[src/rtl/skintone_stream_ctrl_if.sv]
// rtl/skintone_stream_ctrl_if.sv - pixel in, datapath and score out streams of skintone_stream_ctrl
interface skintone_stream_ctrl_if;
  logic [23:0] s_pixel;
  logic        s_valid;
  logic        s_ready;
  logic [23:0] dp_pixel;
  logic        dp_pixel_valid;
  logic [7:0]  dp_result;
  logic        dp_result_valid;
  logic [7:0]  m_score;
  logic        m_valid;
  logic        m_ready;

  modport master (
    input  s_pixel, s_valid, dp_result, dp_result_valid, m_ready,
    output s_ready, dp_pixel, dp_pixel_valid, m_score, m_valid
  );

  modport slave (
    output s_pixel, s_valid, dp_result, dp_result_valid, m_ready,
    input  s_ready, dp_pixel, dp_pixel_valid, m_score, m_valid
  );
endinterface

[src/rtl/skintone_stream_ctrl.sv]
// rtl/skintone_stream_ctrl.sv - frame sequencer and credit flow control around skintone_datapath
// Define SKINTONE_CTRL_STATS_EN to add the hit_count/hit_valid statistics outputs.
module skintone_stream_ctrl #(
  parameter int DP_LATENCY = 16,
  parameter int FIFO_DEPTH = 32,
  parameter int LEN_W      = 20
`ifdef SKINTONE_CTRL_STATS_EN
  ,
  parameter logic [7:0] SCORE_THRESH = 8'd1
`endif
) (
  input  logic             clk,
  input  logic             rst,
  input  logic             start,
  input  logic [LEN_W-1:0] frame_len,
  output logic             busy,
  output logic             done,
`ifdef SKINTONE_CTRL_STATS_EN
  output logic [LEN_W-1:0] hit_count,
  output logic             hit_valid,
`endif
  skintone_stream_ctrl_if.master bus
);

  localparam int AW = $clog2(FIFO_DEPTH);
  localparam int FW = $clog2(DP_LATENCY + 1);
  localparam int IW = $clog2(DP_LATENCY + 2);
  localparam int SW = AW + 2;
  localparam logic [FW-1:0] FLUSH_LAST = FW'(DP_LATENCY - 1);
  localparam logic [AW:0]   DEPTH_CNT  = (AW+1)'(FIFO_DEPTH);

  typedef enum logic [1:0] {ST_FLUSH, ST_IDLE, ST_RUN, ST_DRAIN} state_t;

  state_t           state_q, state_d;
  logic [FW-1:0]    flush_cnt_q, flush_cnt_d;
  logic [LEN_W-1:0] len_q, len_d;
  logic [LEN_W-1:0] issued_q, issued_d;
  logic [LEN_W-1:0] out_cnt_q, out_cnt_d;
  logic [IW-1:0]    inflight_q, inflight_d;
  logic [AW:0]      wr_ptr_q, wr_ptr_d;
  logic [AW:0]      rd_ptr_q, rd_ptr_d;
  logic             done_q, done_d;
  logic [7:0]       mem [FIFO_DEPTH];

  logic [AW:0] fifo_cnt;
  logic        fifo_empty, fifo_full, credit_ok;
  logic        issue, res_wr, out_fire, last_out, start_ok;

  // Every issued pixel owns a FIFO slot until its score leaves, so a result never overflows.
  assign fifo_cnt   = wr_ptr_q - rd_ptr_q;
  assign fifo_empty = (fifo_cnt == '0);
  assign fifo_full  = (fifo_cnt == DEPTH_CNT);
  assign credit_ok  = (SW'(fifo_cnt) + SW'(inflight_q)) < SW'(FIFO_DEPTH);

  assign bus.s_ready        = !rst && (state_q == ST_RUN) && (issued_q < len_q) && credit_ok;
  assign issue              = bus.s_valid && bus.s_ready;
  assign bus.dp_pixel       = bus.s_pixel;
  assign bus.dp_pixel_valid = issue;

  assign res_wr      = bus.dp_result_valid && (state_q != ST_FLUSH);
  assign bus.m_valid = !fifo_empty && (state_q != ST_FLUSH);
  assign bus.m_score = bus.m_valid ? mem[rd_ptr_q[AW-1:0]] : 8'd0;
  assign out_fire    = bus.m_valid && bus.m_ready;

  assign start_ok = (state_q == ST_IDLE) && start;
  assign last_out = out_fire && (state_q == ST_DRAIN) && (out_cnt_q == len_q - LEN_W'(1));
  assign done     = done_q || last_out;
  assign busy     = (state_q == ST_RUN) || (state_q == ST_DRAIN);

  always_comb begin
    state_d     = state_q;
    flush_cnt_d = flush_cnt_q;
    len_d       = len_q;
    issued_d    = issued_q;
    out_cnt_d   = out_cnt_q;
    inflight_d  = inflight_q;
    done_d      = 1'b0;
    wr_ptr_d    = res_wr ? wr_ptr_q + (AW+1)'(1) : wr_ptr_q;
    rd_ptr_d    = out_fire ? rd_ptr_q + (AW+1)'(1) : rd_ptr_q;

    if (issue)    issued_d  = issued_q + LEN_W'(1);
    if (out_fire) out_cnt_d = out_cnt_q + LEN_W'(1);

    case ({issue, res_wr})
      2'b10:   inflight_d = inflight_q + IW'(1);
      2'b01:   inflight_d = inflight_q - IW'(1);
      default: inflight_d = inflight_q;
    endcase

    case (state_q)
      ST_FLUSH: begin
        // The datapath has no reset; wait out one full pipeline of possibly stale results.
        if (flush_cnt_q == FLUSH_LAST) state_d = ST_IDLE;
        else                           flush_cnt_d = flush_cnt_q + FW'(1);
      end
      ST_IDLE: begin
        if (start) begin
          len_d     = frame_len;
          issued_d  = '0;
          out_cnt_d = '0;
          if (frame_len == '0) done_d  = 1'b1;
          else                 state_d = ST_RUN;
        end
      end
      ST_RUN:   if (issued_q == len_q) state_d = ST_DRAIN;
      ST_DRAIN: if (last_out)          state_d = ST_IDLE;
      default:  state_d = ST_FLUSH;
    endcase
  end

`ifdef SKINTONE_CTRL_STATS_EN
  logic [LEN_W-1:0] hit_count_q, hit_count_d;
  logic             hit_valid_q, hit_valid_d;

  always_comb begin
    hit_count_d = hit_count_q;
    hit_valid_d = hit_valid_q;
    if (out_fire && (bus.m_score >= SCORE_THRESH)) hit_count_d = hit_count_q + LEN_W'(1);
    if (done) hit_valid_d = 1'b1;
    if (start_ok) begin
      hit_count_d = '0;
      hit_valid_d = 1'b0;
    end
  end

  assign hit_count = hit_count_q;
  assign hit_valid = hit_valid_q || done;
`endif

  always_ff @(posedge clk) begin
    if (rst) begin
      state_q     <= ST_FLUSH;
      flush_cnt_q <= '0;
      len_q       <= '0;
      issued_q    <= '0;
      out_cnt_q   <= '0;
      inflight_q  <= '0;
      wr_ptr_q    <= '0;
      rd_ptr_q    <= '0;
      done_q      <= 1'b0;
`ifdef SKINTONE_CTRL_STATS_EN
      hit_count_q <= '0;
      hit_valid_q <= 1'b0;
`endif
    end else begin
      state_q     <= state_d;
      flush_cnt_q <= flush_cnt_d;
      len_q       <= len_d;
      issued_q    <= issued_d;
      out_cnt_q   <= out_cnt_d;
      inflight_q  <= inflight_d;
      wr_ptr_q    <= wr_ptr_d;
      rd_ptr_q    <= rd_ptr_d;
      done_q      <= done_d;
`ifdef SKINTONE_CTRL_STATS_EN
      hit_count_q <= hit_count_d;
      hit_valid_q <= hit_valid_d;
`endif
    end
  end

  always_ff @(posedge clk) begin
    if (res_wr) mem[wr_ptr_q[AW-1:0]] <= bus.dp_result;
  end

  a_no_overflow: assert property (@(posedge clk) disable iff (rst) !(res_wr && fifo_full));
  a_inflight_max: assert property (@(posedge clk) disable iff (rst) inflight_q <= IW'(DP_LATENCY + 1));

endmodule

[src/flat_wrapper.sv]
// flat-port wrapper written by rule: the top's interface ports become plain ports
module skintone_stream_ctrl_flat 
#(
  parameter int DP_LATENCY = 16,
  parameter int FIFO_DEPTH = 32,
  parameter int LEN_W      = 20

)
  (clk, rst, start, frame_len, busy, done, bus_s_pixel, bus_s_valid, bus_dp_result, bus_dp_result_valid, bus_m_ready, bus_s_ready, bus_dp_pixel, bus_dp_pixel_valid, bus_m_score, bus_m_valid);
  skintone_stream_ctrl_if bus_i ();
  input  logic clk;
  input  logic rst;
  input  logic start;
  input  logic [LEN_W-1:0] frame_len;
  output logic busy;
  output logic done;
  input wire logic [$bits(bus_i.s_pixel)-1:0] bus_s_pixel;
  input wire logic [$bits(bus_i.s_valid)-1:0] bus_s_valid;
  input wire logic [$bits(bus_i.dp_result)-1:0] bus_dp_result;
  input wire logic [$bits(bus_i.dp_result_valid)-1:0] bus_dp_result_valid;
  input wire logic [$bits(bus_i.m_ready)-1:0] bus_m_ready;
  output wire logic [$bits(bus_i.s_ready)-1:0] bus_s_ready;
  output wire logic [$bits(bus_i.dp_pixel)-1:0] bus_dp_pixel;
  output wire logic [$bits(bus_i.dp_pixel_valid)-1:0] bus_dp_pixel_valid;
  output wire logic [$bits(bus_i.m_score)-1:0] bus_m_score;
  output wire logic [$bits(bus_i.m_valid)-1:0] bus_m_valid;
  assign bus_i.s_pixel = bus_s_pixel;
  assign bus_i.s_valid = bus_s_valid;
  assign bus_i.dp_result = bus_dp_result;
  assign bus_i.dp_result_valid = bus_dp_result_valid;
  assign bus_i.m_ready = bus_m_ready;
  assign bus_s_ready = bus_i.s_ready;
  assign bus_dp_pixel = bus_i.dp_pixel;
  assign bus_dp_pixel_valid = bus_i.dp_pixel_valid;
  assign bus_m_score = bus_i.m_score;
  assign bus_m_valid = bus_i.m_valid;
  skintone_stream_ctrl #(.DP_LATENCY(DP_LATENCY), .FIFO_DEPTH(FIFO_DEPTH), .LEN_W(LEN_W)) u_core (.clk(clk), .rst(rst), .start(start), .frame_len(frame_len), .busy(busy), .done(done), .bus(bus_i));
endmodule
[config.mk]
export PLATFORM = asap7
export DESIGN_NAME = skintone_stream_ctrl_flat
export DESIGN_NICKNAME = d
export VERILOG_FILES = /design/src/rtl/skintone_stream_ctrl_if.sv /design/src/rtl/skintone_stream_ctrl.sv /design/src/flat_wrapper.sv
export SDC_FILE = /design/constraint.sdc
export NUM_CORES = 1
export LEC_CHECK = 0
export BUFFER_PORTS_ARGS = -buffer_cell BUFx3_ASAP7_75t_R
export CORE_AREA = 0.8 0.8 27 22
export CORNER = TC
export DETAILED_ROUTE_END_ITERATION = 6
export DIE_AREA = 0 0 27.8 22.8
export PLACE_DENSITY_LB_ADDON = 0.25
export SYNTH_ARGS = -nofsm -noshare
export SYNTH_HDL_FRONTEND = slang
export SYNTH_SLANG_ARGS = --single-unit
[constraint.sdc]
# times in ps, capacitances in fF
create_clock -name clk -period 733 [get_ports clk]
set_input_delay 36.65 -clock clk [delete_from_list [all_inputs] [get_ports clk]]
set_output_delay 36.65 -clock clk [all_outputs]
set_load 0.5 [all_outputs]
* After elaboration in Yosys (flattened, before gate mapping)
Memory sizes are Yosys's and may differ from the RTL's. A register that Yosys moved wholly into a read port is not among the register bits.
Cells that the tools add are included.
Widths: inputs -> output; s select.
** Word-level totals
- Register bits :: 85
- Memory bits (writable) :: 256
- Bits of input ports :: 58
- Output and inout bits :: 37
- Logic and storage cells :: 79
- Memories :: 1
** Memory list
- u_core.mem :: depth 32, bits a word 8, read ports 1, clocked after Yosys merged registers in 1, write ports 1, RTL line skintone_stream_ctrl.sv:43 : logic [7:0] mem [FIFO_DEPTH];
** Operators by class
- Add/subtract/negate cells :: 10
- Order comparisons :: 2
- Equal/unequal tests :: 13
- Muxes and demuxes :: 19
- Bitwise operators :: 3
- Reductions and logical operators :: 22
** Operators by type and width (number)
- $mux 20 :: 6
- $add 20x1->20 const B :: 2
- $eq 20x20->1 :: 2
- $logic_not 20->1 :: 1
- $lt 20x20->1 :: 1
- $sub 20x1->20 const B :: 1
- $add 6x1->6 const B :: 2
- $add 5x1->5 const B :: 2
- $mux 2 :: 5
- $mux 5 :: 2
- $pmux 5 s2 :: 1
- $logic_and 1x1->1 :: 9
- $mux 8 :: 1
- $pmux 2 s4 :: 1
- $add 6x5->7 :: 1
- $lt 7x6->1 const B :: 1
- $eq 2x2->1 const B :: 3
- $logic_not 6->1 :: 1
- $ne 2x2->1 const B :: 3
- $sub 6x6->6 :: 1
- $eq 5x4->1 const B :: 1
- $reduce_and 5->1 :: 1
- $sub 5x1->5 const B :: 1
- $eq 2x1->1 const B :: 2
- other kinds (9) :: 18

* Logic depth before layout (Yosys ltp)
Gate-level depths: netlist (run 1).
- Depth in word-level cells :: 9
- Mapped depth :: 18
- Gate-level depth less buffers :: 17

* Worst setup path after synthesis (run 1)
No wires, ideal clock.
- Path type :: register to register
- From :: register u_core.rd_ptr_q[0]
- To :: register u_core.inflight_q[3]
- Setup time :: 19.5 ps
- Arrival :: 520.7 ps
- Data required time :: 713.5 ps
- Slack :: 192.8 ps
- Stages on the path, launching flop included :: 19
- Buffers on the path :: 1
- Clock period less this slack :: 540.2 ps
- Cell sequence :: DFFHQNx1 INVx1 AND2x2 FAx1 XNOR2x2 XNOR2x2 AO21x1 AO32x1 AO22x2 NAND3x2 OA21x2 BUFx4f FAx1 INVx1 FAx1 NAND2x1 AO21x1 AND4x1 AO21x1
** Between the ends
- Cells in the longest elaborated chain, start to end :: 7
- Elaborated cells on any way between the ends :: 9
- Classes of those cells :: add/sub: 2; order compare: 1; eq/ne: 2; mux: 1; reduce/logical: 3
** RTL lines
- from (decl) :: RTL line skintone_stream_ctrl.sv:41 : logic [AW:0] rd_ptr_q, rd_ptr_d;
- from (signal assigned) :: RTL line skintone_stream_ctrl.sv:153 : rd_ptr_q <= rd_ptr_d;
- $sub 6x6->6 * :: RTL line skintone_stream_ctrl.sv:50 : assign fifo_cnt = wr_ptr_q - rd_ptr_q;
- $add 6x5->7 * :: RTL line skintone_stream_ctrl.sv:53 : assign credit_ok = (SW'(fifo_cnt) + SW'(inflight_q)) < SW'(FIFO_DEPTH);
- $lt 7x6->1 * :: RTL line skintone_stream_ctrl.sv:53
- $logic_and 1x1->1 * :: RTL line skintone_stream_ctrl.sv:55 : assign bus.s_ready = !rst && (state_q == ST_RUN) && (issued_q < len_q) && credit_ok;
- $logic_and 1x1->1 * :: RTL line skintone_stream_ctrl.sv:56 : assign issue = bus.s_valid && bus.s_ready;
- $eq 2x1->1 / $eq 2x2->1 (equally long branches) :: RTL line skintone_stream_ctrl.sv:84 : case ({issue, res_wr})
- $pmux 5 s2 / $reduce_bool 2->1 (equally long branches)
- to (signal assigned) :: RTL line skintone_stream_ctrl.sv:151 : inflight_q <= inflight_d;
- to (decl) :: RTL line skintone_stream_ctrl.sv:39 : logic [IW-1:0] inflight_q, inflight_d;
Mark *: on every way between the ends. The rest lies on a longest branch, timed or not.
A chain may end at the register's enable or synchronous reset.

==> results.txt, run 1 <==
- Adder-cell share of the synthesized area: 0.004878
* Layout cell share with drive strength beyond 1: 0.2707
* GR M3 Demand/Resource: 0.1860
- Worst EP required: 696 ps
- Setup Crit Path Kind: register to output pin
- P_sw: 285.4 uW
* Starting DRT DRC Count: 434
- Max FO, Critical Path: 175
- Max-cap violations in this run came to 0.
- Average footprint of a synthesized cell: 0.1248 sq um
* Routability congestion estimate: 0.5633
- Average via count per standard cell: 7.798
- At the worst endpoint, the arrival time is 641 ps.
* Sequential power share: 0.511
- Floorplan die height: 22.80 microns
- Fin Clk Skew: 8.638 ps
* Cell variety after synth: 46
- The flow ran to the end, but the final reports show violations.
* Final WL: 5.161 mm
* Rel. slew slack: -0.3834
- The largest total area in the synthesized netlist belongs to DFFHQNx1_ASAP7_75t_R.
* Leak: 270.1 nW
* Switching Share: 0.2372
- Pin slew with the least headroom to its limit: 442.7 ps
- GR Util M2: 0.2489
- Worst-path clk slew: 17 ps
- The final reports fail on max-slew violations.
- Port Buffers: 46
* Number of standard-cell rows in the floorplan: 78
- After synthesis, the largest family of logic cells by area is simple AND/OR/NAND/NOR gates.
- The worst setup path is captured at an output pin.
* Number of clock sinks: 346
- The tightest hold path in the finished design has a slack of 3.014 ps.
- The post-synthesis compound-gate area fraction came to 0.2343.
- Detail-routed net length per standard cell: 2.298 microns
- CTS buffer count: 20
- Compared with the post-synthesis result, the final layout area differs by 3.639%.
- Final HPWL DP: 3.292 mm
- The repair_antennas step left the layout with diodes totalling 0.
- Final number of max-transition violations: 107
- Number of storage elements in the synthesis netlist: 346
- After layout, the minimum clock period comes to 678.1 ps.
- Number of buffers on the longest clock path: 3
- Hold_buf cts: 68
- Synth top area cells: DFFHQNx1_ASAP7_75t_R, AO21x1_ASAP7_75t_R, NOR2x1_ASAP7_75t_R
* Worst skew pair latency: 91 ps
- The floorplan step defined a die boundary enclosing 633.8 sq um.
- VDD sags by at most 2400 uV.
* YS warnings: 1
* Post-CTS Setup Inserts: 0
* Peak Freq: 1475 MHz
* DRC violation count after routing: 0
- Power per unit of standard cell area: 4465 nW/um^2
- In this run the number of H-tree levels came out at 1.
- Vias in the first global route: 15650
- Initial Utilization: 0.4714
- The floorplan step defined a core boundary enclosing 551.6 sq um.
* Part of the total power dissipated in the clock network: 0.352
- First-pass GRT wire length: 8.070 mm
- Post_cts resized: 0
- The floorplan step set the die width to 27.80 microns.
- All-Layer GR Usage: 0.09584
- Number of endpoints with negative hold slack in the final report: 0
* Layer carrying the most global-route usage: M2
* M4 layer usage reported by global route: 0.01821
- For this run, the register share of the synthesized area comes to 0.3880.
- For the final routed database, the setup TNS stands at 0 ps.
* Clock tree root driver cell: BUFx8_ASAP7_75t_R
* Cell-internal power: 917.5 uW
- In the final design database the tool counted 2098 nets.
- The share of total power dissipated in combinational logic is 0.137.
- In the finished design, the share of the clock period the worst path needs comes to 0.9251.
- Synthesized instance count: 2083
- Post-synth net total: 2144
- Number of detailed-route iterations in the first pass: 4
* Via Count: 17510
* Startpoint kind of the worst setup timing path: register
- The synthesized netlist occupies a cell area of 260.0 sq um.
* Final setup viols: 0
* Boundary pin count: 95
- Most common flop cell mapped by yosys: DFFHQNx1_ASAP7_75t_R
* CTS tree: built
- In the synthesized netlist the async set-or-reset flop fraction comes to 0.
* Pin count of the biggest net entering global routing: 176
- Of the post-synthesis cell area, the dominant cell type holds 0.3880.
- Setup repair after global routing missed its margin: false
- Of the total synthesized cell area, the portion taken by AND, OR, NAND and NOR gates is 0.2506.
- The path class of the tightest hold or removal check is primary input to register.
- Of the total synthesized cell area, the portion taken by XOR and XNOR cells is 0.03953.
* Remaining antenna violation count: 0
* Remaining global-route overflow: 0
kinds of logic after synthesis:
group | count (synthesis)
adders and majority gates | 8
DFF | 346
AOI/OAI and AO/OA | 586
buffers and inverters | 353
xor gates and xnor gates | 64
and+or+nand+nor | 726
power groups by stage:
stage / registers [mW] / logic (mW) / clock network (mW)
global placement: 0.633 / 0.157 / 0
finish: 0.614 / 0.165 / 0.424
CTS: 0.615 / 0.165 / 0.428
detailed placement: 0.633 / 0.158 / 0
global route: 0.614 / 0.172 / 0.444
floorplan: 0.630 / 0.139 / 0
through the flow:
step | utilization | setup WS, ps | instances | total power, mW | area, sq um
2_1_floorplan | - | 192.8 | 2083 | 0.7695 | 260.0
3_3_place_gp | 0.4646 | 172.3 | 2142 | 0.7906 | 256.2
3_5_place_dp | 0.4646 | 165.1 | 2142 | 0.7916 | 256.2
4_1_cts | 0.4884 | 130.4 | 2245 | 1.208 | 269.4
5_1_grt | 0.4886 | 97.94 | 2246 | 1.230 | 269.5
6_report | 0.4886 | 54.91 | 2246 | 1.203 | 269.5
cells in the final DEF, fill, tap and decap left out, drive strengths merged:
master / netlist / final
OAI22: 2 / 2
AOI21: 7 / 7
AO222: 1 / 1
OR5: 10 / 10
AND2: 78 / 78
AO211: 4 / 4
AO21: 268 / 268
NOR2: 208 / 208
OR3: 107 / 107
AND3: 92 / 92
AO22: 23 / 23
XOR2: 12 / 12
INV: 163 / 163
OA222: 1 / 1
DFFHQN: 346 / 346
FA: 3 / 3
OA22: 2 / 2
AND4: 13 / 13
NAND3: 2 / 2
OAI21: 52 / 52
NAND2: 169 / 169
XNOR2: 52 / 52
OA21: 90 / 90
AO32: 4 / 4
NOR3: 3 / 3
AO221: 3 / 3
AND5: 6 / 6
AO31: 2 / 2
OR4: 21 / 21
AOI211: 4 / 4
BUF: 190 / 157
OR2: 17 / 17
OA211: 120 / 120
AOI22: 3 / 3
MAJ: 5 / 5
critical path, stage by stage (launching register included):
cell	delay (ps)
DFFHQNx3_ASAP7_75t_R	69
BUFx3_ASAP7_75t_R	56
BUFx10_ASAP7_75t_R	60
OA211x2_ASAP7_75t_R	101
OR3x1_ASAP7_75t_R	35
AND3x1_ASAP7_75t_R	21
OR3x1_ASAP7_75t_R	34
AND3x1_ASAP7_75t_R	23
BUFx3_ASAP7_75t_R	20
state kept, by name (all words and copies together) (netlist names), named ones only:
name                flops
u_core.wr_ptr_q         6
u_core.state_q          2
u_core.flush_cnt_q      5
u_core.done_q           1
u_core.inflight_q       5
u_core.issued_q        20
u_core.rd_ptr_q         6
u_core.mem            256
u_core.len_q           20
u_core.out_cnt_q       20
final timing paths:
kind                                            start                     to  slack [ps]  cells past startpoint
worst min-delay path                 bus_dp_result[2]      u_core.mem[17][2]           3                      2
worst max register to register     u_core.wr_ptr_q[1]   u_core.inflight_q[3]         162                     15
worst min register to register  u_core.flush_cnt_q[4]  u_core.flush_cnt_q[4]          58                      1
worst max-delay path                         register         bus_m_score[3]          55                      8
cells in the mapped netlist, types with 3 or more instances:
cell                  count
BUFx2_ASAP7_75t_R       181
AND3x1_ASAP7_75t_R       88
AOI211x1_ASAP7_75t_R      4
OR5x1_ASAP7_75t_R        10
AND3x2_ASAP7_75t_R        4
OR4x1_ASAP7_75t_R        21
NAND2x1_ASAP7_75t_R     169
NOR3x1_ASAP7_75t_R        3
AOI21x1_ASAP7_75t_R       7
BUFx6f_ASAP7_75t_R        5
OAI21x1_ASAP7_75t_R      52
INVx1_ASAP7_75t_R       160
AO22x1_ASAP7_75t_R       22
AO211x2_ASAP7_75t_R       4
AO32x1_ASAP7_75t_R        4
AND4x1_ASAP7_75t_R       13
AND5x1_ASAP7_75t_R        6
XOR2x2_ASAP7_75t_R       12
OR2x2_ASAP7_75t_R        17
NOR2x1_ASAP7_75t_R      208
OA21x2_ASAP7_75t_R       90
BUFx3_ASAP7_75t_R         3
OR3x1_ASAP7_75t_R       105
XNOR2x2_ASAP7_75t_R      51
OA211x2_ASAP7_75t_R     120
INVx2_ASAP7_75t_R         3
AOI22x1_ASAP7_75t_R       3
FAx1_ASAP7_75t_R          3
AND2x2_ASAP7_75t_R       76
MAJx2_ASAP7_75t_R         5
DFFHQNx1_ASAP7_75t_R    346
AO21x1_ASAP7_75t_R      268
final cells by class:
type	instances	area (sq um)
Clock buffer	35	8.209
Sequential cell	346	100.9
Timing Repair Buffer	122	9.783
Fill cell	2773	282.1
Multi-Input combinational cell	1384	137.7
Tap cell	196	5.715
Inverter	163	7.188
per-layer routing:
| metal | part of all wire | wire (microns) | vias up |
|---|---|---|---|
| M3 | 0.47 | 2405 | 822 |
| M7 | 0 | 0 | - |
| M5 | 0.024 | 123 | 4 |
| M4 | 0.078 | 403 | 140 |
| M6 | 0 | 0 | 0 |
| M2 | 0.43 | 2228 | 9651 |
| M1 | - | - | 6897 |
Power figures use the tool's default switching activity.
==> run 2: changes to the inputs <==
--- a/config.mk
+++ b/config.mk
@@ -6,10 +6,10 @@
 export NUM_CORES = 1
 export LEC_CHECK = 0
 export BUFFER_PORTS_ARGS = -buffer_cell BUFx3_ASAP7_75t_R
-export CORE_AREA = 0.8 0.8 27 22
+export CORE_AREA = 0.8 0.8 20 29.7
 export CORNER = TC
 export DETAILED_ROUTE_END_ITERATION = 6
-export DIE_AREA = 0 0 27.8 22.8
+export DIE_AREA = 0 0 20.8 30.5
 export PLACE_DENSITY_LB_ADDON = 0.25
 export SYNTH_ARGS = -nofsm -noshare
 export SYNTH_HDL_FRONTEND = slang
==> run 2 against run 1 <==
The run still ends with max-slew violations unresolved. Clock power is 7.1% lower. Register-to-register slack worse by 12 ps. Sequential share of layout area increased by 0.061 points. Utilization decreased by 0.28 points. Critical path type unchanged.
==> results.txt, run 2 (synthesis results as in run 1) <==
- Initial Utilization: 0.4695 (was 0.4714)
* Worst IR drop on VDD: 1701 uV (was 2400 uV)
- Power per unit of standard cell area: 4354 nW/um^2 (was 4465 nW/um^2)
* Post_cts resized: 0 (unchanged)
* Flip-flop count of the largest register after layout: 256 (unchanged)
- The number of global-route vias before repair is 15830 (was 15650).
- Final antenna diode count: 0 (unchanged)
* Violated checks: max-slew violations (unchanged)
- Via Count: 17290 (was 17510)
- Remaining antenna violation count: 0 (unchanged)
- Rel. slew slack: -0.1618 (was -0.3834)
- Floorplan die height: 30.50 microns (was 22.80 microns)
* Port Buffers: 46 (unchanged)
- The DRC violation total after the first TritonRoute iteration came to 382 (was 434).
- Most frequent standard cell in the layout excluding fill and tap cells: DFFHQNx1_ASAP7_75t_R (unchanged)
- The M2 wire length was 1.981 mm (was 2.228 mm).
* Startpoint kind of the worst setup timing path: register (unchanged)
- The total routed wirelength was 5.385 mm (was 5.161 mm).
- Hold_buf cts: 64 (was 68)
- Number of buffers on the longest clock path: 3 (unchanged)
* Worst Hold Class: primary input to register (unchanged)
* Growth of design area from synthesis to finish: 3.471% (was 3.639%)
- The part of the cycle the worst path needs came to 0.8170 (was 0.9251).
* Sort of element at the end of the critical path: output pin (unchanged)
- Clock tree root driver cell: BUFx8_ASAP7_75t_R (unchanged)
- The standard-cell row count was 107 (was 78).
* Pin slew with the least headroom to its limit: 371.8 ps (was 442.7 ps)
* Critical path data arrival time: 562 ps (was 641 ps)
- Peak Freq: 1670 MHz (was 1475 MHz)
* Minimum setup slack among reg-to-reg paths: 150 ps (was 162 ps)
- The detail-routed net length per standard cell was 2.386 microns (was 2.298 microns).
* Remaining global-route overflow: 0 (unchanged)
- Boundary pin count: 95 (unchanged)
* Status: finished with violations (unchanged)
- Post-CTS Setup Inserts: 0 (unchanged)
- The count of final setup violators is 0 (unchanged).
- All-Layer GR Usage: 0.1001 (was 0.09584)
- Max-capacitance violation count: 0 (unchanged)
* Number of clock sinks: 346 (unchanged)
- The area of the placeable core came to 553.8 sq um (was 551.6 sq um).
* Die X-Extent: 20.80 microns (was 27.80 microns)
- CTS tree: built (unchanged)
* Worst EP required: 696 ps (about the same)
* Max FO, Critical Path: 144 (was 175)
- The clock-pin slew on the worst setup and hold paths was 23 ps (was 17 ps).
* Setup repair after global routing missed its margin: false (unchanged)
- Leak: 268.5 nW (was 270.1 nW)
- Final HPWL DP: 3.623 mm (was 3.292 mm)
- The aggregate negative setup slack came to 0 ps (unchanged).
* Post-layout minimum cycle time: 598.8 ps (was 678.1 ps)
- The clock latency reported for the late side of the worst-skew pair came to 90 ps (was 91 ps).
- The largest clock skew in the final design is 10.02 ps (was 8.638 ps).
- Final number of max-transition violations: 104 (was 107)
- The wire length on M3 was 3.013 mm (was 2.405 mm).
- Commonest cells after routing, fill and taps aside: DFFHQNx1_ASAP7_75t_R, AO21x1_ASAP7_75t_R, NOR2x1_ASAP7_75t_R (unchanged).
- The share of layout cells above drive strength 1 came to 0.2682 (was 0.2707).
- The number of buffers inserted during clock tree synthesis was 19 (was 20).
- Filler instances: 2765 (was 2773)
- The count of endpoints failing hold in the final timing report is 0 (unchanged).
- The number of DRC violations after detailed routing is 0 (unchanged).
* Maximum level of the CTS H-tree: 1 (unchanged)
* M4 wirelength from detailed routing: 281 microns (was 403 microns)
- The routed via count divided by cell count came to 7.658 (was 7.798).
- The kind of critical path was register to output pin (unchanged).
* Pin count of the biggest net entering global routing: 145 (was 176)
* Routability congestion estimate: 0.5639 (was 0.5633)
- First-pass GRT wire length: 8.237 mm (was 8.070 mm)
* Post-Layout Cell Count: 2257 (was 2246)
- Total instance count after detailed placement: 2161 (was 2142)
- The first-pass iteration count of the detailed router came to 4 (unchanged).
- Full die area: 634.4 sq um (was 633.8 sq um)
* Nets: 2093 (was 2098)
-- run 2: through the flow --
step | power [mW] | hold WS (ps) | area (sq um) | setup WS, ps | util
finish | 1.171 | 2.834 | 269.0 | 134.2 | 0.4858
global route | 1.197 | 0.3195 | 269.0 | 125.6 | 0.4858
CTS | 1.176 | 0.7816 | 269.0 | 138.9 | 0.4858
detailed placement | 0.7910 | 57.19 | 256.9 | 160.2 | 0.4638
global placement | 0.7897 | 57.01 | 256.9 | 171.3 | 0.4638
floorplan | 0.7695 | 43.74 | 260.0 | 192.8 | -
-- run 2: metal layers --
layer | part of all wire | GRT usage
M7 | 0 | 0
M6 | 0 | 0
M5 | 0.020 | 0.01707
M4 | 0.052 | 0.01107
M3 | 0.56 | 0.2397
M2 | 0.37 | 0.2096
-- run 2: where the power goes --
group          switching, mW  total (mW)  leakage, nW  internal, mW
clock                  0.195       0.394         11.1         0.200
combinational         0.0720       0.164          183        0.0914
sequential            0.0175       0.613         74.6         0.596
total                  0.284        1.17          269         0.887
-- run 2: final cells by class --
type | count | area, sq um | area share
clock inverter | 3 | 0.5249 | 0.001951
timing repair buffer | 118 | 9.506 | 0.03533
multi-input combinational | 1384 | 137.7 | 0.5116
tap | 214 | 6.240 | 0.02319
inverter | 163 | 7.188 | 0.02672
clock buffer | 29 | 6.998 | 0.02601
sequential | 346 | 100.9 | 0.3752
-- run 2: path summary, 6_finish.rpt --
| path | end | cells past startpoint | startpoint |
|---|---|---|---|
| max | bus_m_score[6] | 7 | register |
| min | u_core.mem[5][7] | 2 | bus_dp_result[7] |
| max reg2reg | u_core.inflight_q[3] | 17 | u_core.rd_ptr_q[0] |
| min reg2reg | u_core.flush_cnt_q[4] | 1 | u_core.flush_cnt_q[4] |
-- run 2: critical path, cell delays in order (launching register included) --
cell                  delay [ps]
DFFHQNx3_ASAP7_75t_R          98
BUFx10_ASAP7_75t_R            46
OA211x2_ASAP7_75t_R           93
OR3x1_ASAP7_75t_R             34
AND3x1_ASAP7_75t_R            19
OR3x1_ASAP7_75t_R             31
AND3x1_ASAP7_75t_R            20
BUFx3_ASAP7_75t_R             18
==> run 3: changes to the inputs <==
==> constraint.sdc (replaced) <==
# times in ps, capacitances in fF
create_clock -name clk -period 580 [get_ports clk]
set_input_delay 29 -clock clk [delete_from_list [all_inputs] [get_ports clk]]
set_output_delay 29 -clock clk [all_outputs]
set_load 0.5 [all_outputs]
==> run 3 against run 2 <==
The flow now finishes without violations. Total power rose by 26%. First-iteration DRC count up 8.1%. Global-route usage hardly changed. Via count increased by 0.94%. Cell count up 1.0%. Clock skew is 1.0 ps lower. Critical path type unchanged. Largest cell class unchanged. Largest power group unchanged.
==> results.txt, run 3 (synthesis results as in run 1) <==
- Via Count: 17450 (was 17290)
* Switching Share: 0.2418 (was 0.2425)
- Filler instances: 2734 (was 2765)
- Maximum single-stage delay on the critical path: 71 ps (was 98 ps)
* Standard cell area after detailed placement: 258.0 sq um (was 256.9 sq um)
- Final number of max-transition violations: 0 (was 104)
- Die X-Extent: 20.80 microns (unchanged)
- The half-perimeter wire length of the detailed placement result came to 3.633 mm (was 3.623 mm).
- The endpoint of the worst register-to-register path is u_core.inflight_q[3] (unchanged).
- Sequential power share: 0.525 (was 0.524)
* Number of buffers on the longest clock path: 3 (unchanged)
- Combined flip-flop and latch cell area: 101.0 sq um (was 100.9 sq um)
- The routability congestion estimate from global placement came to 0.5694 (was 0.5639).
- The largest clock skew in the final design is 9.009 ps (was 10.02 ps).
- The number of maximum-capacitance constraint violations was 0 (unchanged).
* Full die area: 634.4 sq um (unchanged)
* Initial Utilization: 0.4695 (unchanged)
- The switching power summed over all nets came to 357.5 uW (was 284.1 uW).
- The largest fanout on the critical path came to 15 (was 144).
* Critical path depth: 11 (was 7)
- Setup repair after global routing missed its margin: true (was false)
- The CTS tree is built (unchanged).
- The wire length of the first global-routing pass is 8.243 mm (was 8.237 mm).
- The total power consumption of the routed design was 1.478 mW (was 1.171 mW).
- Average via count per standard cell: 7.653 (was 7.658)
- The kind of critical path was register to output pin (unchanged).
- Number of clock sinks: 346 (unchanged)
- Cell-internal power: 1.120 mW (was 887.1 uW)
- Critical path data arrival time: 535 ps (was 562 ps)
- CTS buffer count: 19 (unchanged)
* Final core area utilization: 0.4890 (was 0.4858)
- Port Buffers: 46 (unchanged)
- The count of endpoints failing hold in the final timing report was 0 (unchanged).
- The count of final setup violators was 0 (unchanged).
- Commonest cells after routing, fill and taps aside: DFFHQNx1_ASAP7_75t_R, AO21x1_ASAP7_75t_R, NOR2x1_ASAP7_75t_R (unchanged)
* Rel. slew slack: 0.3997 (was -0.1618)
- The detail-routed net length per standard cell was 2.336 microns (was 2.386 microns).
* Number of standard-cell rows in the floorplan: 107 (unchanged)
- CP max-delay cell: DFFHQNx1_ASAP7_75t_R (was DFFHQNx3_ASAP7_75t_R)
- Register-to-Register Path Depth: 16 (was 17)
* Worst Hold Class: primary input to register (unchanged)
- Critical path destination: done (was bus_m_score[6])
- The register-to-register path setup slack is 21 ps (was 150 ps).
- Among the stages of the critical path, the cell type that occurs most often is OR2x2_ASAP7_75t_R.
- Most frequent standard cell in the layout excluding fill and tap cells: DFFHQNx1_ASAP7_75t_R (unchanged)
- The maximum number of pins on one net before global-route repair came to 67 (was 145).
* Status: completed (was finished with violations)
- The total routed wirelength was 5.327 mm (was 5.385 mm).
- The kind of start point of the critical path is a register (unchanged).
* Starting DRT DRC Count: 413 (was 382)
- Final worst-path cycle share: 0.9731
- Worst path top cell family by delay: simple AND/OR/NAND/NOR gates (unchanged)
* DRC violation count after routing: 0 (unchanged)
- Post-layout minimum cycle time: 564.4 ps
* Total buffers and inverters traversed by the critical path: 2 (unchanged)
- Nets: 2116 (was 2093)
* Maximum level of the CTS H-tree: 1 (unchanged)
- The post-CTS setup buffer count came to 0 (unchanged).
- The multi-input logic area is 137.7 sq um (unchanged).
* Peak Freq: 1772 MHz
- Worst r2r src: u_core.rd_ptr_q[1] (was u_core.rd_ptr_q[0])
- The worst-case hold slack is 8.712 ps (was 2.834 ps).
* Vias in the first global route: 15970 (was 15830)
- The clock root buffer is BUFx8_ASAP7_75t_R (unchanged).
* Core area: 553.8 sq um (unchanged)
- Sort of element at the end of the critical path: output pin (unchanged)
- Crit path launch: u_core.rd_ptr_q[1]
* Worst-path clk slew: 20 ps (was 23 ps)
- The power per cell area is 5458 nW/um^2 (was 4354 nW/um^2).
- Leak: 272.4 nW (was 268.5 nW)
- The clock latency reported for the late side of the worst-skew pair was 89 ps (was 90 ps).
- Part of the total power dissipated in the clock network: 0.334 (was 0.337)
- Non-Filler Cell Area, Final: 270.8 sq um (was 269.0 sq um)
* Flip-flop count of the largest register after layout: 256 (unchanged)
- All-Layer GR Usage: 0.09965 (was 0.1001)
* Growth of design area from synthesis to finish: 4.155% (was 3.471%)
- The first-pass iteration count of the detailed router came to 4 (unchanged).
- The actual slew at the worst max-slew pin is 192.1 ps (was 371.8 ps).
- Floorplan die height: 30.50 microns (unchanged)
* Remaining antenna violation count: 0 (unchanged)
* Final antenna diode count: 0 (unchanged)
- Share of power burned in combinational logic: 0.141 (was 0.140)
- The total congestion overflow is 0 (unchanged).
* Boundary pin count: 95 (unchanged)
- Critical path cell sequence: INVx1, FAx1, MAJx2, AND3x1, OR3x1, AND5x1, AO221x2, OR2x2, AOI211x1, OR2x2, BUFx3 (was BUFx10, OA211x2, OR3x1, AND3x1, OR3x1, AND3x1, BUFx3).
- Worst EP required: 551 ps (was 696 ps)
* Worst IR drop on VDD: 2761 uV (was 1701 uV)
- Layout cell share with drive strength beyond 1: 0.2773 (was 0.2682)
## run 3: cell count changes in the layout (fill, tap and decap cells not counted)
cell                      delta
BUFx3_ASAP7_75t_R            +8
BUFx6f_ASAP7_75t_R           +3
INVx2_ASAP7_75t_R            -1
DFFHQNx2_ASAP7_75t_R         +2
BUFx2_ASAP7_75t_R           +12
INVx3_ASAP7_75t_R            +2
BUFx4f_ASAP7_75t_R           -1
DFFHQNx1_ASAP7_75t_R         -2
CKINVDCx6p67_ASAP7_75t_R     -1
INVx6_ASAP7_75t_R            +1
## run 3: worst min-delay path by stage
stage / from / slack, ps / cells after the start / end
6_report: frame_len[16] / 9 / 5 / u_core.len_q[16]
3_3_place_gp: frame_len[11] / 52 / 2 / u_core.len_q[11]
3_5_place_dp: frame_len[14] / 53 / 2 / u_core.len_q[14]
5_1_grt: frame_len[7] / 3 / 5 / u_core.len_q[7]
2_1_floorplan: frame_len[0] / 36 / 1 / u_core.len_q[0]
4_1_cts: frame_len[4] / 5 / 5 / u_core.len_q[4]
## run 3: layout make-up
class                           instances  area share
Tap cell                              214     0.02304
Timing Repair Buffer                  141     0.04253
Clock buffer                           28     0.02541
Sequential cell                       346      0.3728
Multi-Input combinational cell       1384      0.5083
Clock inverter                          4    0.001346
Inverter                              163     0.02659
## run 3: power by group through the flow
stage          Sequential (mW)  Clock (mW)  Combinational (mW)
6_report                 0.776       0.494               0.208
5_1_grt                  0.775       0.519               0.217
4_1_cts                  0.777       0.500               0.208
3_5_place_dp             0.801           0               0.200
3_3_place_gp             0.801           0               0.198
2_1_floorplan            0.797           0               0.176
## run 3: worst register-to-register path, stage by stage, from the launching register on
cell and delay, ps:
DFFHQNx1_ASAP7_75t_R 70, INVx1_ASAP7_75t_R 33, FAx1_ASAP7_75t_R 66, INVx1_ASAP7_75t_R 25, AO211x2_ASAP7_75t_R 30, AO21x1_ASAP7_75t_R 21
AO32x1_ASAP7_75t_R 30, AO22x2_ASAP7_75t_R 34, NAND3x2_ASAP7_75t_R 26, OA21x2_ASAP7_75t_R 42, FAx1_ASAP7_75t_R 28, INVx1_ASAP7_75t_R 23
FAx1_ASAP7_75t_R 28, NAND2x1_ASAP7_75t_R 21, AO21x1_ASAP7_75t_R 23, AND4x1_ASAP7_75t_R 32, AO21x1_ASAP7_75t_R 17
## run 3: timing repair
action,CTS,global route
endpoints found under the hold margin,106,0
resized for setup,0,3
setup endpoints to repair,0,2
hold buffers,76,0
## run 3: layer usage
metal  global-route usage  vias up  routed length (microns)  part of all wire
M7                      0        -                        0                 0
M6                      0        0                        0                 0
M5                0.01663        0                      103             0.019
M4                0.01162      101                      291             0.055
M3                 0.2361      684                     2948              0.55
M2                 0.2113     9732                     1983              0.37
M1                      -     6931                        -                 -
## run 3: stage by stage
| stage | setup TNS (ps) | std cells | setup WS [ps] |
|---|---|---|---|
| after CTS | 0 | 2280 | 8.007 |
| after global placement | 0 | 2172 | 33.03 |
| after floorplan | 0 | 2083 | 39.75 |
| after global routing | -0.6171 | 2280 | -0.6171 |
| final | 0 | 2280 | 15.62 |
| after detailed placement | 0 | 2172 | 26.63 |
